[config.mk]
export PLATFORM = ihp-sg13g2
export DESIGN_NAME = mem_port_arbiter
export DESIGN_NICKNAME = d
export VERILOG_FILES = /design/src/rtl/mem_arb_pkg.sv /design/src/rtl/mem_arb_starve_ctr.sv /design/src/rtl/mem_port_arbiter.sv
export SDC_FILE = /design/constraint.sdc
export NUM_CORES = 1
export LEC_CHECK = 0
export BUFFER_PORTS_ARGS = -buffer_cell sg13g2_buf_2
export CORE_MARGIN = 20
export CORE_UTILIZATION = 32
export CTS_BUF_LIST = sg13g2_buf_8 sg13g2_buf_16
export CTS_CLUSTER_SIZE = 4
export DETAILED_ROUTE_END_ITERATION = 10
export GPL_TIMING_DRIVEN = 0
export PLACE_DENSITY_LB_ADDON = 0.25
export SLEW_MARGIN = 20
export SYNTH_ARGS = -nofsm -noshare
export SYNTH_HDL_FRONTEND = slang
export SYNTH_SLANG_ARGS = --single-unit
[constraint.sdc]
create_clock -name clk -period 1.9 [get_ports clk]
set_clock_uncertainty 0.15 [all_clocks]
set_input_delay 0.285 -clock clk [delete_from_list [all_inputs] [get_ports clk]]
set_output_delay 0.285 -clock clk [all_outputs]
set_load 0.01 [all_outputs]
[src/rtl/mem_arb_pkg.sv]
// mem_arb_pkg: shared state/owner types and counter width for the I/D memory port arbiter
package mem_arb_pkg;

    typedef enum logic [2:0] {IDLE, REQ_I, REQ_D, RSP_I, RSP_D} arb_state_t;

    typedef enum logic {OWN_I, OWN_D} arb_owner_t;

    localparam int STARVE_W = 4;

endpackage

[src/rtl/mem_arb_starve_ctr.sv]
// mem_arb_starve_ctr: saturating count of D grants taken while fetch waits; at_max forces I through
module mem_arb_starve_ctr
    import mem_arb_pkg::*;
#(
    parameter int MAX = 4
) (
    input  logic clk,
    input  logic reset_n,
    input  logic clr,
    input  logic inc,
    output logic at_max
);

    localparam logic [STARVE_W-1:0] MAX_V = STARVE_W'(MAX);

    logic [STARVE_W-1:0] cnt_q, cnt_d;

    assign at_max = cnt_q == MAX_V;

    // clear wins over increment; the count holds once saturated
    always_comb begin
        cnt_d = clr ? '0 : (inc && !at_max) ? cnt_q + 1'b1 : cnt_q;
    end

    // count register
    always_ff @(posedge clk or negedge reset_n) begin
        if (!reset_n) cnt_q <= '0;
        else          cnt_q <= cnt_d;
    end

endmodule

[src/rtl/mem_port_arbiter.sv]
// mem_port_arbiter: shares one memory port between fetch (I) and load/store (D), one transaction in flight
// Optional performance counters are built when MEM_ARB_PERF_EN is defined.
module mem_port_arbiter
    import mem_arb_pkg::*;
#(
    parameter int ADDR_W     = 32,
    parameter int DATA_W     = 32,
    parameter int STARVE_MAX = 4
) (
    input  logic                clk,
    input  logic                reset_n,
    input  logic                i_req,
    input  logic [ADDR_W-1:0]   i_addr,
    output logic                i_gnt,
    output logic                i_rvalid,
    output logic [DATA_W-1:0]   i_rdata,
    input  logic                d_req,
    input  logic                d_we,
    input  logic [DATA_W/8-1:0] d_be,
    input  logic [ADDR_W-1:0]   d_addr,
    input  logic [DATA_W-1:0]   d_wdata,
    output logic                d_gnt,
    output logic                d_rvalid,
    output logic [DATA_W-1:0]   d_rdata,
    output logic                mem_req,
    output logic                mem_we,
    output logic [DATA_W/8-1:0] mem_be,
    output logic [ADDR_W-1:0]   mem_addr,
    output logic [DATA_W-1:0]   mem_wdata,
    input  logic                mem_gnt,
    input  logic                mem_rvalid,
    input  logic [DATA_W-1:0]   mem_rdata,
    output logic                fetch_stall
`ifdef MEM_ARB_PERF_EN
    ,
    output logic [31:0]         perf_i_wait,
    output logic [31:0]         perf_d_xfer,
    output logic                perf_spurious
`endif
);

    arb_state_t state_q, state_d;
    arb_owner_t owner;
    logic       active, act_i, act_d, starve_at_max;

    mem_arb_starve_ctr #(.MAX(STARVE_MAX)) u_starve (
        .clk     (clk),
        .reset_n (reset_n),
        .clr     (i_gnt || !i_req),
        .inc     (d_gnt && i_req),
        .at_max  (starve_at_max)
    );

    // owner: IDLE arbitrates (D first unless fetch is starved), REQ_x keeps the locked owner
    always_comb begin
        owner  = (state_q == REQ_D || (state_q == IDLE && d_req && !(i_req && starve_at_max))) ? OWN_D : OWN_I;
        active = (state_q == IDLE && (d_req || i_req)) || state_q == REQ_I || state_q == REQ_D;
        act_d  = active && owner == OWN_D;
        act_i  = active && owner == OWN_I;
    end

    // port muxing and handshakes; responses route straight through to the owner
    always_comb begin
        mem_req     = active;
        mem_we      = act_d && d_we;
        mem_be      = act_d ? d_be : act_i ? '1 : '0;
        mem_addr    = act_d ? d_addr : act_i ? i_addr : '0;
        mem_wdata   = act_d ? d_wdata : '0;
        i_gnt       = act_i && mem_gnt;
        d_gnt       = act_d && mem_gnt;
        i_rvalid    = state_q == RSP_I && mem_rvalid;
        d_rvalid    = state_q == RSP_D && mem_rvalid;
        i_rdata     = i_rvalid ? mem_rdata : '0;
        d_rdata     = d_rvalid ? mem_rdata : '0;
        fetch_stall = i_req && !i_gnt;
    end

    // next state: RSP waits for rvalid, otherwise issue toward REQ_x or straight to RSP_x on grant
    always_comb begin
        state_d = (state_q == RSP_I || state_q == RSP_D) ? (mem_rvalid ? IDLE : state_q) :
                  !active         ? IDLE :
                  owner == OWN_D  ? (mem_gnt ? RSP_D : REQ_D) :
                                    (mem_gnt ? RSP_I : REQ_I);
    end

    // state register; reset abandons any in-flight response
    always_ff @(posedge clk or negedge reset_n) begin
        if (!reset_n) state_q <= IDLE;
        else          state_q <= state_d;
    end

`ifdef MEM_ARB_PERF_EN
    logic [31:0] perf_i_wait_q, perf_i_wait_d, perf_d_xfer_q, perf_d_xfer_d;
    logic        perf_spurious_q, perf_spurious_d;

    // wrap-around event counters and a sticky flag for responses nobody is waiting for
    always_comb begin
        perf_i_wait_d   = perf_i_wait_q + {31'd0, fetch_stall};
        perf_d_xfer_d   = perf_d_xfer_q + {31'd0, d_gnt};
        perf_spurious_d = perf_spurious_q || (mem_rvalid && state_q != RSP_I && state_q != RSP_D);
    end

    // performance registers
    always_ff @(posedge clk or negedge reset_n) begin
        if (!reset_n) begin
            perf_i_wait_q   <= '0;
            perf_d_xfer_q   <= '0;
            perf_spurious_q <= 1'b0;
        end else begin
            perf_i_wait_q   <= perf_i_wait_d;
            perf_d_xfer_q   <= perf_d_xfer_d;
            perf_spurious_q <= perf_spurious_d;
        end
    end

    assign perf_i_wait   = perf_i_wait_q;
    assign perf_d_xfer   = perf_d_xfer_q;
    assign perf_spurious = perf_spurious_q;
`endif

endmodule

Word-level counts from Yosys, hierarchy flattened
Index checks and enable logic that the tools add are counted.
{"block": "totals", "reg_bits": 7, "inputBits": 139, "out_inout_bits": 139, "wordCells": 52}
{"block": "op_classes", "add_sub_neg": 1, "n_eq_ne": 6, "n_mux": 16, "bitwise": 1, "reduce_logical": 26}
{"op": "$mux 32", "count": 5}
{"op": "$mux 4", "count": 4}
{"op": "$mux 3", "count": 5}
{"op": "$logic_and 1x1->1", "count": 14}
{"op": "$eq 3x2->1 const B", "count": 2}
{"op": "$logic_or 1x1->1", "count": 6}
{"op": "$add 4x1->4 const B", "count": 1}
{"op": "$eq 4x3->1 const B", "count": 1}
{"op": "$logic_not 1->1", "count": 4}
{"op": "$eq 3x1->1 const B", "count": 1}
{"op": "$eq 3x3->1 const B", "count": 1}
{"op": "$logic_not 3->1", "count": 1}
{"op": "$mux 2", "count": 1}
{"op": "$ne 2x2->1 const B", "count": 1}
{"op": "$reduce_bool 2->1", "count": 1}
{"op": "$mux 1", "count": 1}
{"op": "$not 1->1", "count": 1}

Longest topological paths before layout
Gate-level depths: netlist (run 1).
{"block": "depth", "depth_word": 12, "ltp_mapped": 7, "depth_no_buf": 5}

Modules after synthesis
A second synthesis (run 1) with hierarchy kept.
{"block": "hier_totals", "hier_cells": 267, "area_unflattened_um2": 2763.3}
{"module": "mem_port_arbiter", "instances": 1, "cells_per_inst": 248, "area_each_um2": 2418.6, "seq_area_each_um2": 147.0}
{"module": "mem_arb_starve_ctr", "instances": 1, "cells_per_inst": 19, "area_each_um2": 344.7, "seq_area_each_um2": 196.0}

Worst setup path before layout (run 1)
No wires, ideal clock.
{"block": "synth_timing", "kind": "reg-to-output", "startpoint": "register u_starve.cnt_q[2]", "endpoint": "output port mem_addr[27]", "arrival_time_ns": 0.917, "required_ns": 1.465, "slack_ns": 0.548, "path_stages_with_launch": 8, "n_path_buf": 2, "cell_sequence": "dfrbpq_1 > nor2b_2 > a21oi_1 > nor4_2 > buf_2 > buf_2 > a22oi_1 > inv_1"}
{"block": "synth_between", "elab_chain_cells": 10, "elab_cells_between_ends": 11, "classes_between": "1 x eq/ne; 3 x mux; 1 x bitwise; 6 x reduce/logical"}
{"element": "start, declared", "line": "mem_arb_starve_ctr.sv:16", "rtl": "logic [STARVE_W-1:0] cnt_q, cnt_d;"}
{"element": "start signal, assigned", "line": "mem_arb_starve_ctr.sv:28", "rtl": "else cnt_q <= cnt_d;"}
{"element": "$eq 4x3->1 (*)", "line": "mem_arb_starve_ctr.sv:18", "rtl": "assign at_max = cnt_q == MAX_V;"}
{"element": "$logic_and 1x1->1 (*)", "line": "mem_port_arbiter.sv:56", "rtl": "owner = (state_q == REQ_D || (state_q == IDLE && d_req && !(i_req && starve_at_max))) ? OWN_D : OWN_I;"}
{"element": "$logic_not 1->1 (*)", "line": "mem_port_arbiter.sv:56"}
{"element": "$logic_and 1x1->1 (*)", "line": "mem_port_arbiter.sv:56"}
{"element": "$logic_or 1x1->1 (*)", "line": "mem_port_arbiter.sv:56"}
{"element": "$mux 1 (*)", "line": "mem_port_arbiter.sv:56"}
{"element": "$not 1->1", "line": "mem_port_arbiter.sv:59", "rtl": "act_i = active && owner == OWN_I;"}
{"element": "$logic_and 1x1->1", "line": "mem_port_arbiter.sv:59"}
{"element": "$mux 32", "line": "mem_port_arbiter.sv:67", "rtl": "mem_addr = act_d ? d_addr : act_i ? i_addr : '0;"}
{"element": "$mux 32 (*)", "line": "mem_port_arbiter.sv:67"}
{"element": "end, declared", "line": "mem_port_arbiter.sv:28", "rtl": "output logic [ADDR_W-1:0] mem_addr,"}
Every way passes the cells marked *; elsewhere a longest branch is shown, timed or not.

Worst setup path after layout (run 1)
{"block": "layout_timing", "startpoint": "register u_starve.cnt_q[2]", "endpoint": "output port mem_addr[11]"}
The elaborated chain is that of the path after synthesis.

==> results.py, run 1 <==
metrics = {
    "critical_path": {
        "path_buf_inv": 5,
        "crit_top_cell": "buf_4",
        "slowest_stage": "dfrbpq_1",
        "cp_max_fo": 8,
        "cpLargestDelayFamily": "buffers and inverters",
        "critPathCaptureType": "output pin",
        "required_ns": 1.46,
        "worstPathArrival_ns": 1.38,
        "critical_path.max_stage_delay_ns": 0.20,
        "crit_chain": "nor2b_2 -> nand4_1 -> and2_1 -> buf_4 -> buf_4 -> buf_1 -> a22oi_1 -> inv_1 -> buf_2",
        "worstSetupPathType": "reg2out",
        "startpoint_type": "register",
    },
    "grt": {
        "grt_max_degree": 9,
        "grt_pass1_wl_um": 20220,
        "gr-usage-all-layers_pct": 11.77,
        "overflow": 0,
        "grt_pass1_vias": 2527,
        "antenna_found_initial": 0,
    },
    "floorplanning": {
        "initial_utilization_pct": 33.77,
        "die_width_um": 127.6,
        "n_tap_cell": 0,
        "core_area_mm2": 0.007265,
        "dieArea_mm2": 0.01627,
        "ios": 278,
        "core.rowCount": 22,
        "die_h_um": 127.6,
    },
    "sta": {
        "tightest_slew_ns": 0.2798,
        "setup_viol": 0,
        "final.setup.worst_slack_ns": 0.08055,
        "fmax_mhz": 549.6,
        "drv_slew": 0,
        "fin_setup_tns_ns": 0,
        "drv_fanout": 0,
        "min_period_ns": 1.819,
        "hold_viol_final": 0,
        "fin_crit_sh_pct": 95.76,
        "slew_headroom_pct": 88.84,
    },
    "logic_synthesis": {
        "synth.avg_cell_area_um2": 10.26,
        "synth_area_leader_cell": "and2_1",
        "yosys_warnings": 1,
        "synth_area_leaders": "and2_1 (38%), a22oi_1 (14%), dfrbpq_1 (14%)",
        "synth.net_count": 378,
        "synth_flop_cell": "dfrbpq_1",
        "netlist_area_mm2": 0.002453,
        "synth_top_area_share_pct": 38.11,
        "ys_types": 25,
        "synthCells": 239,
        "synth.most_common_cell": "and2_1",
        "synth.ff_latch_count": 7,
        "synth_common_cells": "and2_1 (103), inv_1 (37), a22oi_1 (32)",
        "ys_seq_area_share_pct": 13.99,
    },
    "placed_design": {
        "place_hpwl_um": 13800,
        "place_inst": 533,
        "dpl_worst_slack_ns": 0.03020,
        "place.gp.congestion": 0.7308,
        "postPlaceCellArea_mm2": 0.005089,
        "port_buffers": 277,
    },
    "drt": {
        "ant_nets": 0,
        "dr.first_iter.drc_count": 118,
        "post_drt_wl_per_cell_um": 27.82,
        "vias_per_cell": 4.746,
        "vias": 2558,
        "route.detailed.drc": 0,
        "drt_wl_total_um": 14990,
        "firstDrtPassIters": 4,
    },
    "clock_tree": {
        "cts_hold_buf": 0,
        "htree_num_levels": 1,
        "cts_tree": "done",
        "clk_latency_ns": 0.12,
        "ctsRootBufferMaster": "buf_8",
        "cts_num_sinks": 7,
        "cts_made_buffers": 3,
        "clkTransAtPathRegs_ns": 0.02,
        "clockBufferDepth": 2,
    },
    "layout": {
        "drive_gt1_share_pct": 55.66,
        "antenna-diode-count": 0,
        "final_cells": 539,
        "nNetsFinal": 679,
        "fin_area_mm2": 0.005198,
        "syn_to_final_growth_pct": 111.9,
        "fillers": 412,
    },
    "power_and_ir_drop": {
        "p_leak_nw": 170.9,
        "peakVddDrop_mv": 5.790,
        "powerDensity_mw_per_mm2": 424.5,
    },
    "status": {
        "status": "completed",
    },
    "min_path": {
        "hold_class": "in2reg",
    },
    "flow_run": {
        "cap_violations": 0,
    },
}
==> cell usage in the layout, fill, tap and decap left out, types with 4 or more instances in the layout <==
| cell type | netlist | routed |
|---|---|---|
| buf_2 | 5 | 285 |
| and2_1 | 103 | 103 |
| inv_1 | 37 | 38 |
| a22oi_1 | 32 | 32 |
| buf_1 | 9 | 24 |
| nor2_1 | 7 | 7 |
| dfrbpq_1 | 7 | 7 |
| buf_4 | 5 | 6 |
| nand4_1 | 4 | 4 |
| nand2b_1 | 4 | 4 |
| buf_8 | 1 | 4 |
| a21o_1 | 4 | 4 |
==> what timing repair did <==
item	4_1_cts	5_1_grt
setup buffers	0	2
hold endpoints to repair	0	0
setup endpoints to repair	15	24
resized for setup	3	3
pin swaps	0	1
==> where the power goes <==
group | switching, mW | internal, mW | total (mW)
combinational | 0.899 | 0.862 | 1.76
sequential | 0.0357 | 0.251 | 0.287
clock | 0.0410 | 0.117 | 0.158
total | 0.976 | 1.23 | 2.21
==> stage by stage <==
stage / util (%) / hold WS (ns) / power (mW)
after detailed placement: 70.05 / 0.1932 / 2.031
after global routing: 71.55 / 0.1803 / 2.362
after floorplan: - / 0.1689 / 1.164
after CTS: 71.18 / 0.1752 / 2.202
after global placement: 68.36 / 0.1872 / 1.936
final: 71.55 / 0.1779 / 2.207
==> final timing paths <==
check | slack, ns | start | end | cells after the start
worst max register to register | 0.49 | u_starve.cnt_q[2] | state_q[1] | 8
worst min register to register | 0.20 | u_starve.cnt_q[2] | u_starve.cnt_q[2] | 2
worst min-delay path | 0.18 | mem_rvalid | state_q[2] | 2
min in group asynchronous | 0.25 | reset_n | state_q[2] | 1
worst max-delay path | 0.08 | u_starve.cnt_q[2] | mem_addr[11] | 9
max in group asynchronous | 1.33 | reset_n | u_starve.cnt_q[0] | 1
==> final cells by class <==
cell class / instances / area, um2 / share of cell area (%)
Buffer: 20 / 206.8 / 3.979
Timing Repair Buffer: 296 / 2664 / 51.24
Clock inverter: 1 / 5.443 / 0.1047
Inverter: 37 / 201.4 / 3.874
Clock buffer: 3 / 70.76 / 1.361
Multi-Input combinational cell: 175 / 1707 / 32.84
Sequential cell: 7 / 342.9 / 6.597
==> registers in the layout, summed over array words and instances, names as in the netlist <==
register	cells
u_starve.cnt_q	4
state_q	3
==> layer usage <==
metal	wire length [um]	GRT usage [%]	vias up
Metal3	7683	20.72	57
Metal1	-	-	1366
Metal2	7075	26.87	1135
Metal4	234	0.1760	0
Metal5	0	0	-
==> cells by family (layout without fill, tap and decap cells) <==
kind of cell / Yosys count / after routing / share of synthesized area (%)
simple gates: 129 / 129 / 48.62
buf+inv: 57 / 357 / 16.65
compound gates: 43 / 43 / 18.82
flops: 7 / 7 / 13.99
xor+xnor: 2 / 2 / 1.184
mux: 1 / 1 / 0.7400
No activity file was read; power rests on OpenSTA's default activity.
==> inputs of run 2 (changes only) <==
--- a/config.mk
+++ b/config.mk
@@ -6,6 +6,7 @@
 export NUM_CORES = 1
 export LEC_CHECK = 0
 export BUFFER_PORTS_ARGS = -buffer_cell sg13g2_buf_2
+export CORE_ASPECT_RATIO = 0.6
 export CORE_MARGIN = 20
 export CORE_UTILIZATION = 32
 export CTS_BUF_LIST = sg13g2_buf_8 sg13g2_buf_16
==> run 2 against run 1 <==
Effect of this change: sequential share of layout area about the same; critical path depth rose by 1; hold slack hardly changed; non-clock buffer count grew 1; sequential power about the same; global-route usage rose by 0.21 points; largest cell class unchanged.
==> results.py, run 2 (same netlist as run 1, synthesis figures left out) <==
metrics = {
    "status": {
        "status": "completed",
    },
    "clock_tree": {
        "clockBufferDepth": 2,
        "cts_made_buffers": 3,
        "htree_num_levels": 1,
        "ctsRootBufferMaster": "buf_8",
        "cts_hold_buf": 0,
        "clk_latency_ns": 0.12,
        "cts_num_sinks": 7,
        "cts_tree": "done",
        "clkTransAtPathRegs_ns": 0.02,
    },
    "placed_design": {
        "place_inst": 533,
        "place.gp.congestion": 0.6855,
        "dpl_worst_slack_ns": 0.03176,
        "place_hpwl_um": 14300,
        "postPlaceCellArea_mm2": 0.005089,
        "port_buffers": 277,
    },
    "drt": {
        "dr.first_iter.drc_count": 106,
        "drt_wl_total_um": 15420,
        "route.detailed.drc": 0,
        "post_drt_wl_per_cell_um": 28.56,
        "vias": 2704,
        "vias_per_cell": 5.007,
        "metal3_wirelength_um": 6305,
        "route.layer.metal2.wl_um": 8877,
        "firstDrtPassIters": 4,
        "ant_nets": 0,
        "wl_metal4_um": 241,
    },
    "critical_path": {
        "rrSetupSlack_ns": 0.63,
        "required_ns": 1.46,
        "rr_worst_depth": 7,
        "crit-reg2reg-launch": "u_starve.cnt_q[2]",
        "critPathCaptureType": "output pin",
        "worstPathArrival_ns": 1.36,
        "startpoint_type": "register",
        "r2r-end": "state_q[1]",
        "cp_max_fo": 8,
        "worstSetupPathType": "reg2out",
    },
    "layout": {
        "final_common_cell": "buf_2",
        "final_cell_mix": "buf_2 (285), and2_1 (103), inv_1 (38), a22oi_1 (32), buf_1 (25)",
        "largest_reg_flops": 4,
        "final_cells": 540,
        "top_regs": "u_starve.cnt_q x4, state_q x3",
        "final_util_pct": 71.81,
        "drive_gt1_share_pct": 55.56,
        "fin_area_mm2": 0.005206,
        "largest-register": "u_starve.cnt_q",
        "antenna-diode-count": 0,
        "nNetsFinal": 680,
        "syn_to_final_growth_pct": 112.2,
    },
    "floorplanning": {
        "n_tap_cell": 0,
        "dieArea_mm2": 0.01650,
        "ios": 278,
        "initial_utilization_pct": 33.84,
        "die_h_um": 107.8,
        "core_area_mm2": 0.007249,
        "die_width_um": 153.0,
        "core.rowCount": 17,
    },
    "power_and_ir_drop": {
        "powerDensity_mw_per_mm2": 426.4,
        "peakVddDrop_mv": 9.305,
        "total_power_mw": 2.220,
        "p_leak_nw": 165.1,
    },
    "grt": {
        "gr-usage-all-layers_pct": 11.97,
        "grt_pass1_wl_um": 21500,
        "overflow": 0,
        "grt_pass1_vias": 2606,
        "antenna_found_initial": 0,
        "grt_max_degree": 9,
    },
    "min_path": {
        "min_to": "state_q[2]",
        "min_from": "mem_rvalid",
        "hold_depth": 2,
        "hold_class": "in2reg",
    },
    "sta": {
        "drv_slew": 0,
        "hold_viol_final": 0,
        "fmax_mhz": 556.2,
        "fin_setup_tns_ns": 0,
        "setup_viol": 0,
        "hold_ws_ns": 0.1781,
        "tightest_slew_ns": 0.3110,
        "fin_crit_sh_pct": 94.63,
        "final.setup.worst_slack_ns": 0.1021,
        "slew_headroom_pct": 87.60,
        "drv_fanout": 0,
        "min_period_ns": 1.798,
    },
    "flow_run": {
        "cap_violations": 0,
    },
}
-- run 2: repair_timing --
| item | CTS | global route |
|---|---|---|
| gates resized for setup | 2 | 4 |
| pin swaps | 0 | 2 |
| setup buffers | 0 | 3 |
| endpoints found under the setup margin | 16 | 33 |
-- run 2: cell type report --
type,count,area [um2]
Sequential cell,7,342.9
Fill cell,416,2043
Multi-Input combinational cell,175,1707
Buffer,20,206.8
Inverter,37,201.4
Clock inverter,1,5.443
Clock buffer,3,70.76
Timing Repair Buffer,297,2671
-- run 2: report_power, final --
| part | switching [mW] | internal [mW] |
|---|---|---|
| registers | 0.0364 | 0.251 |
| clock network | 0.0433 | 0.117 |
| logic | 0.909 | 0.862 |
| total | 0.989 | 1.23 |
-- run 2: critical path, stage by stage, from the launching register on --
cell and delay, ns:
dfrbpq_1 0.20, nor2b_2 0.15, a21oi_2 0.09, nor4_2 0.12, buf_2 0.13, buf_4 0.11
buf_4 0.10, buf_2 0.12, a22oi_1 0.08, inv_1 0.05, buf_2 0.09
-- run 2: per-layer routing --
layer,track usage [%],vias up,share of wire [%]
Metal3,17.94,56,41
Metal5,0,-,0
Metal2,32.24,1285,58
Metal1,-,1363,-
Metal4,0,0,1.6
-- run 2: worst max-delay path by stage --
stage / slack [ns] / end / startpoint
floorplan: 0.55 / mem_addr[27] / u_starve.cnt_q[2]
global placement: 0.35 / mem_addr[27] / d_req
detailed placement: 0.03 / mem_addr[23] / d_req
CTS: 0.01 / mem_addr[30] / u_starve.cnt_q[2]
global route: -0.006 / mem_addr[2] / u_starve.cnt_q[2]
finish: 0.10 / mem_addr[23] / u_starve.cnt_q[2]
==> inputs of run 3 (changes only) <==
--- a/config.mk
+++ b/config.mk
@@ -7,7 +7,6 @@
 export LEC_CHECK = 0
 export BUFFER_PORTS_ARGS = -buffer_cell sg13g2_buf_2
 export CORE_ASPECT_RATIO = 0.6
-export CORE_MARGIN = 20
 export CORE_UTILIZATION = 32
 export CTS_BUF_LIST = sg13g2_buf_8 sg13g2_buf_16
 export CTS_CLUSTER_SIZE = 4
==> run 3 against run 2 <==
Effect of this change: hold slack better by 0.0085 ns; core utilization up 0.58 points; maximum frequency up 0.92%; critical endpoint is now mem_addr[6]; largest cell class unchanged.
==> results.py, run 3 (same netlist as run 1, synthesis figures left out) <==
metrics = {
    "critical_path": {
        "worstPathArrival_ns": 1.35,
        "r2r-end": "u_starve.cnt_q[3]",
        "cpLargestDelayFamily": "buffers and inverters",
        "crit_chain": "nor2b_2 -> nand4_1 -> and2_1 -> buf_4 -> buf_8 -> buf_1 -> a22oi_1 -> inv_1 -> buf_2",
        "critPathCaptureType": "output pin",
        "slowest_stage": "dfrbpq_1",
        "rr_worst_depth": 6,
        "critical_path.max_stage_delay_ns": 0.20,
        "crit_start": "u_starve.cnt_q[2]",
        "endpoint": "mem_addr[6]",
        "cp_num_cells": 9,
        "worstSetupPathType": "reg2out",
        "crit-reg2reg-launch": "state_q[1]",
        "path_buf_inv": 5,
        "required_ns": 1.46,
        "rrSetupSlack_ns": 0.60,
        "startpoint_type": "register",
        "cp_max_fo": 8,
    },
    "sta": {
        "slew_headroom_pct": 87.66,
        "setup_viol": 0,
        "fin_crit_sh_pct": 93.76,
        "drv_slew": 0,
        "min_period_ns": 1.782,
        "tightest_slew_ns": 0.3095,
        "fin_setup_tns_ns": 0,
        "fmax_mhz": 561.3,
        "drv_fanout": 0,
        "hold_viol_final": 0,
        "rsz0062_at_grt": "no",
    },
    "clock_tree": {
        "clockBufferDepth": 2,
        "cts_hold_buf": 0,
        "clk_latency_ns": 0.12,
        "ctsRootBufferMaster": "buf_8",
        "htree_num_levels": 1,
        "cts_num_sinks": 7,
        "cts_tree": "done",
        "cts_made_buffers": 3,
        "clkTransAtPathRegs_ns": 0.02,
    },
    "power_and_ir_drop": {
        "p_leak_nw": 167.8,
        "powerDensity_mw_per_mm2": 422.8,
        "peakVddDrop_mv": 5.094,
    },
    "grt": {
        "grt_max_degree": 9,
        "gr-usage-all-layers_pct": 12.43,
        "grt_pass1_vias": 2524,
        "antenna_found_initial": 0,
        "overflow": 0,
        "grt_pass1_wl_um": 20920,
    },
    "floorplanning": {
        "n_tap_cell": 0,
        "core.rowCount": 17,
        "ios": 278,
        "initial_utilization_pct": 33.99,
        "core_area_mm2": 0.007218,
        "dieArea_mm2": 0.01522,
        "die_width_um": 148.0,
        "die_h_um": 102.8,
    },
    "drt": {
        "dr.first_iter.drc_count": 105,
        "route.detailed.drc": 0,
        "vias": 2660,
        "drt_wl_total_um": 15110,
        "firstDrtPassIters": 4,
        "vias_per_cell": 4.908,
        "ant_nets": 0,
        "post_drt_wl_per_cell_um": 27.88,
    },
    "placed_design": {
        "place_inst": 533,
        "postPlaceCellArea_mm2": 0.005089,
        "place_hpwl_um": 13850,
        "port_buffers": 277,
        "place.gp.congestion": 0.6223,
    },
    "min_path": {
        "hold_class": "in2reg",
    },
    "layout": {
        "final_cell_mix": "buf_2 (284), and2_1 (103), inv_1 (38), a22oi_1 (32), buf_1 (27)",
        "drive_gt1_share_pct": 55.35,
        "fin_area_mm2": 0.005225,
        "nNetsFinal": 682,
        "syn_to_final_growth_pct": 113.0,
        "final_cells": 542,
        "largest-register": "u_starve.cnt_q",
        "top_regs": "u_starve.cnt_q x4, state_q x3",
        "largest_reg_flops": 4,
        "antenna-diode-count": 0,
        "final_common_cell": "buf_2",
    },
    "flow_run": {
        "cap_violations": 0,
    },
    "status": {
        "status": "completed",
    },
}
run 3: changes by cell type in the layout (fill, tap and decap cells not counted):
cell / delta
buf_1: +2
buf_2: -1
buf_4: +1
run 3: worst min path at each step:
stage	startpoint	depth (start not counted)	slack (ns)	end
3_5_place_dp	u_starve.cnt_q[2]	2	0.19	u_starve.cnt_q[2]
5_1_grt	mem_rvalid	2	0.19	state_q[2]
2_1_floorplan	u_starve.cnt_q[2]	2	0.17	u_starve.cnt_q[2]
3_3_place_gp	u_starve.cnt_q[2]	2	0.19	u_starve.cnt_q[2]
6_report	mem_rvalid	2	0.19	state_q[2]
4_1_cts	mem_rvalid	2	0.19	state_q[2]
run 3: repair_timing:
action	4_1_cts	5_1_grt
pin swaps	0	2
endpoints found under the setup margin	16	33
setup buffers	0	5
gates resized for setup	4	3
run 3: final cells by class:
cell class              instances  area [um2]
repair buffers                299        2691
flip-flops and latches          7       342.9
inverters                      37       201.4
multi-input cells             175        1707
clock inverters                 1       5.443
fillers                       404        1992
plain buffers                  20       206.8
clock buffers                   3       70.76
run 3: power by group:
part	internal, mW	total (mW)	switching [mW]
Sequential	0.251	0.286	0.0347
Clock	0.117	0.160	0.0423
Combinational	0.865	1.76	0.899
run 3: metal layers:
| metal | global-route usage, % | part of all wire, % | routed length (um) | vias to the layer above |
|---|---|---|---|---|
| Metal2 | 33.18 | 56 | 8536 | 1226 |
| Metal3 | 18.15 | 41 | 6197 | 61 |
| Metal5 | 0 | 0 | 0 | - |
| Metal1 | - | - | - | 1373 |
| Metal4 | 0.1813 | 2.5 | 378 | 0 |
run 3: per-stage QoR:
stage	hold slack, ns	util (%)	power [mW]	setup WS, ns
2_1_floorplan	0.1689	-	1.164	0.5482
4_1_cts	0.1857	71.72	2.202	0.01992
3_3_place_gp	0.1933	68.80	1.922	0.3111
6_report	0.1866	72.40	2.210	0.1185
5_1_grt	0.1930	72.40	2.374	0.004965
3_5_place_dp	0.1909	70.51	2.026	-0.02686
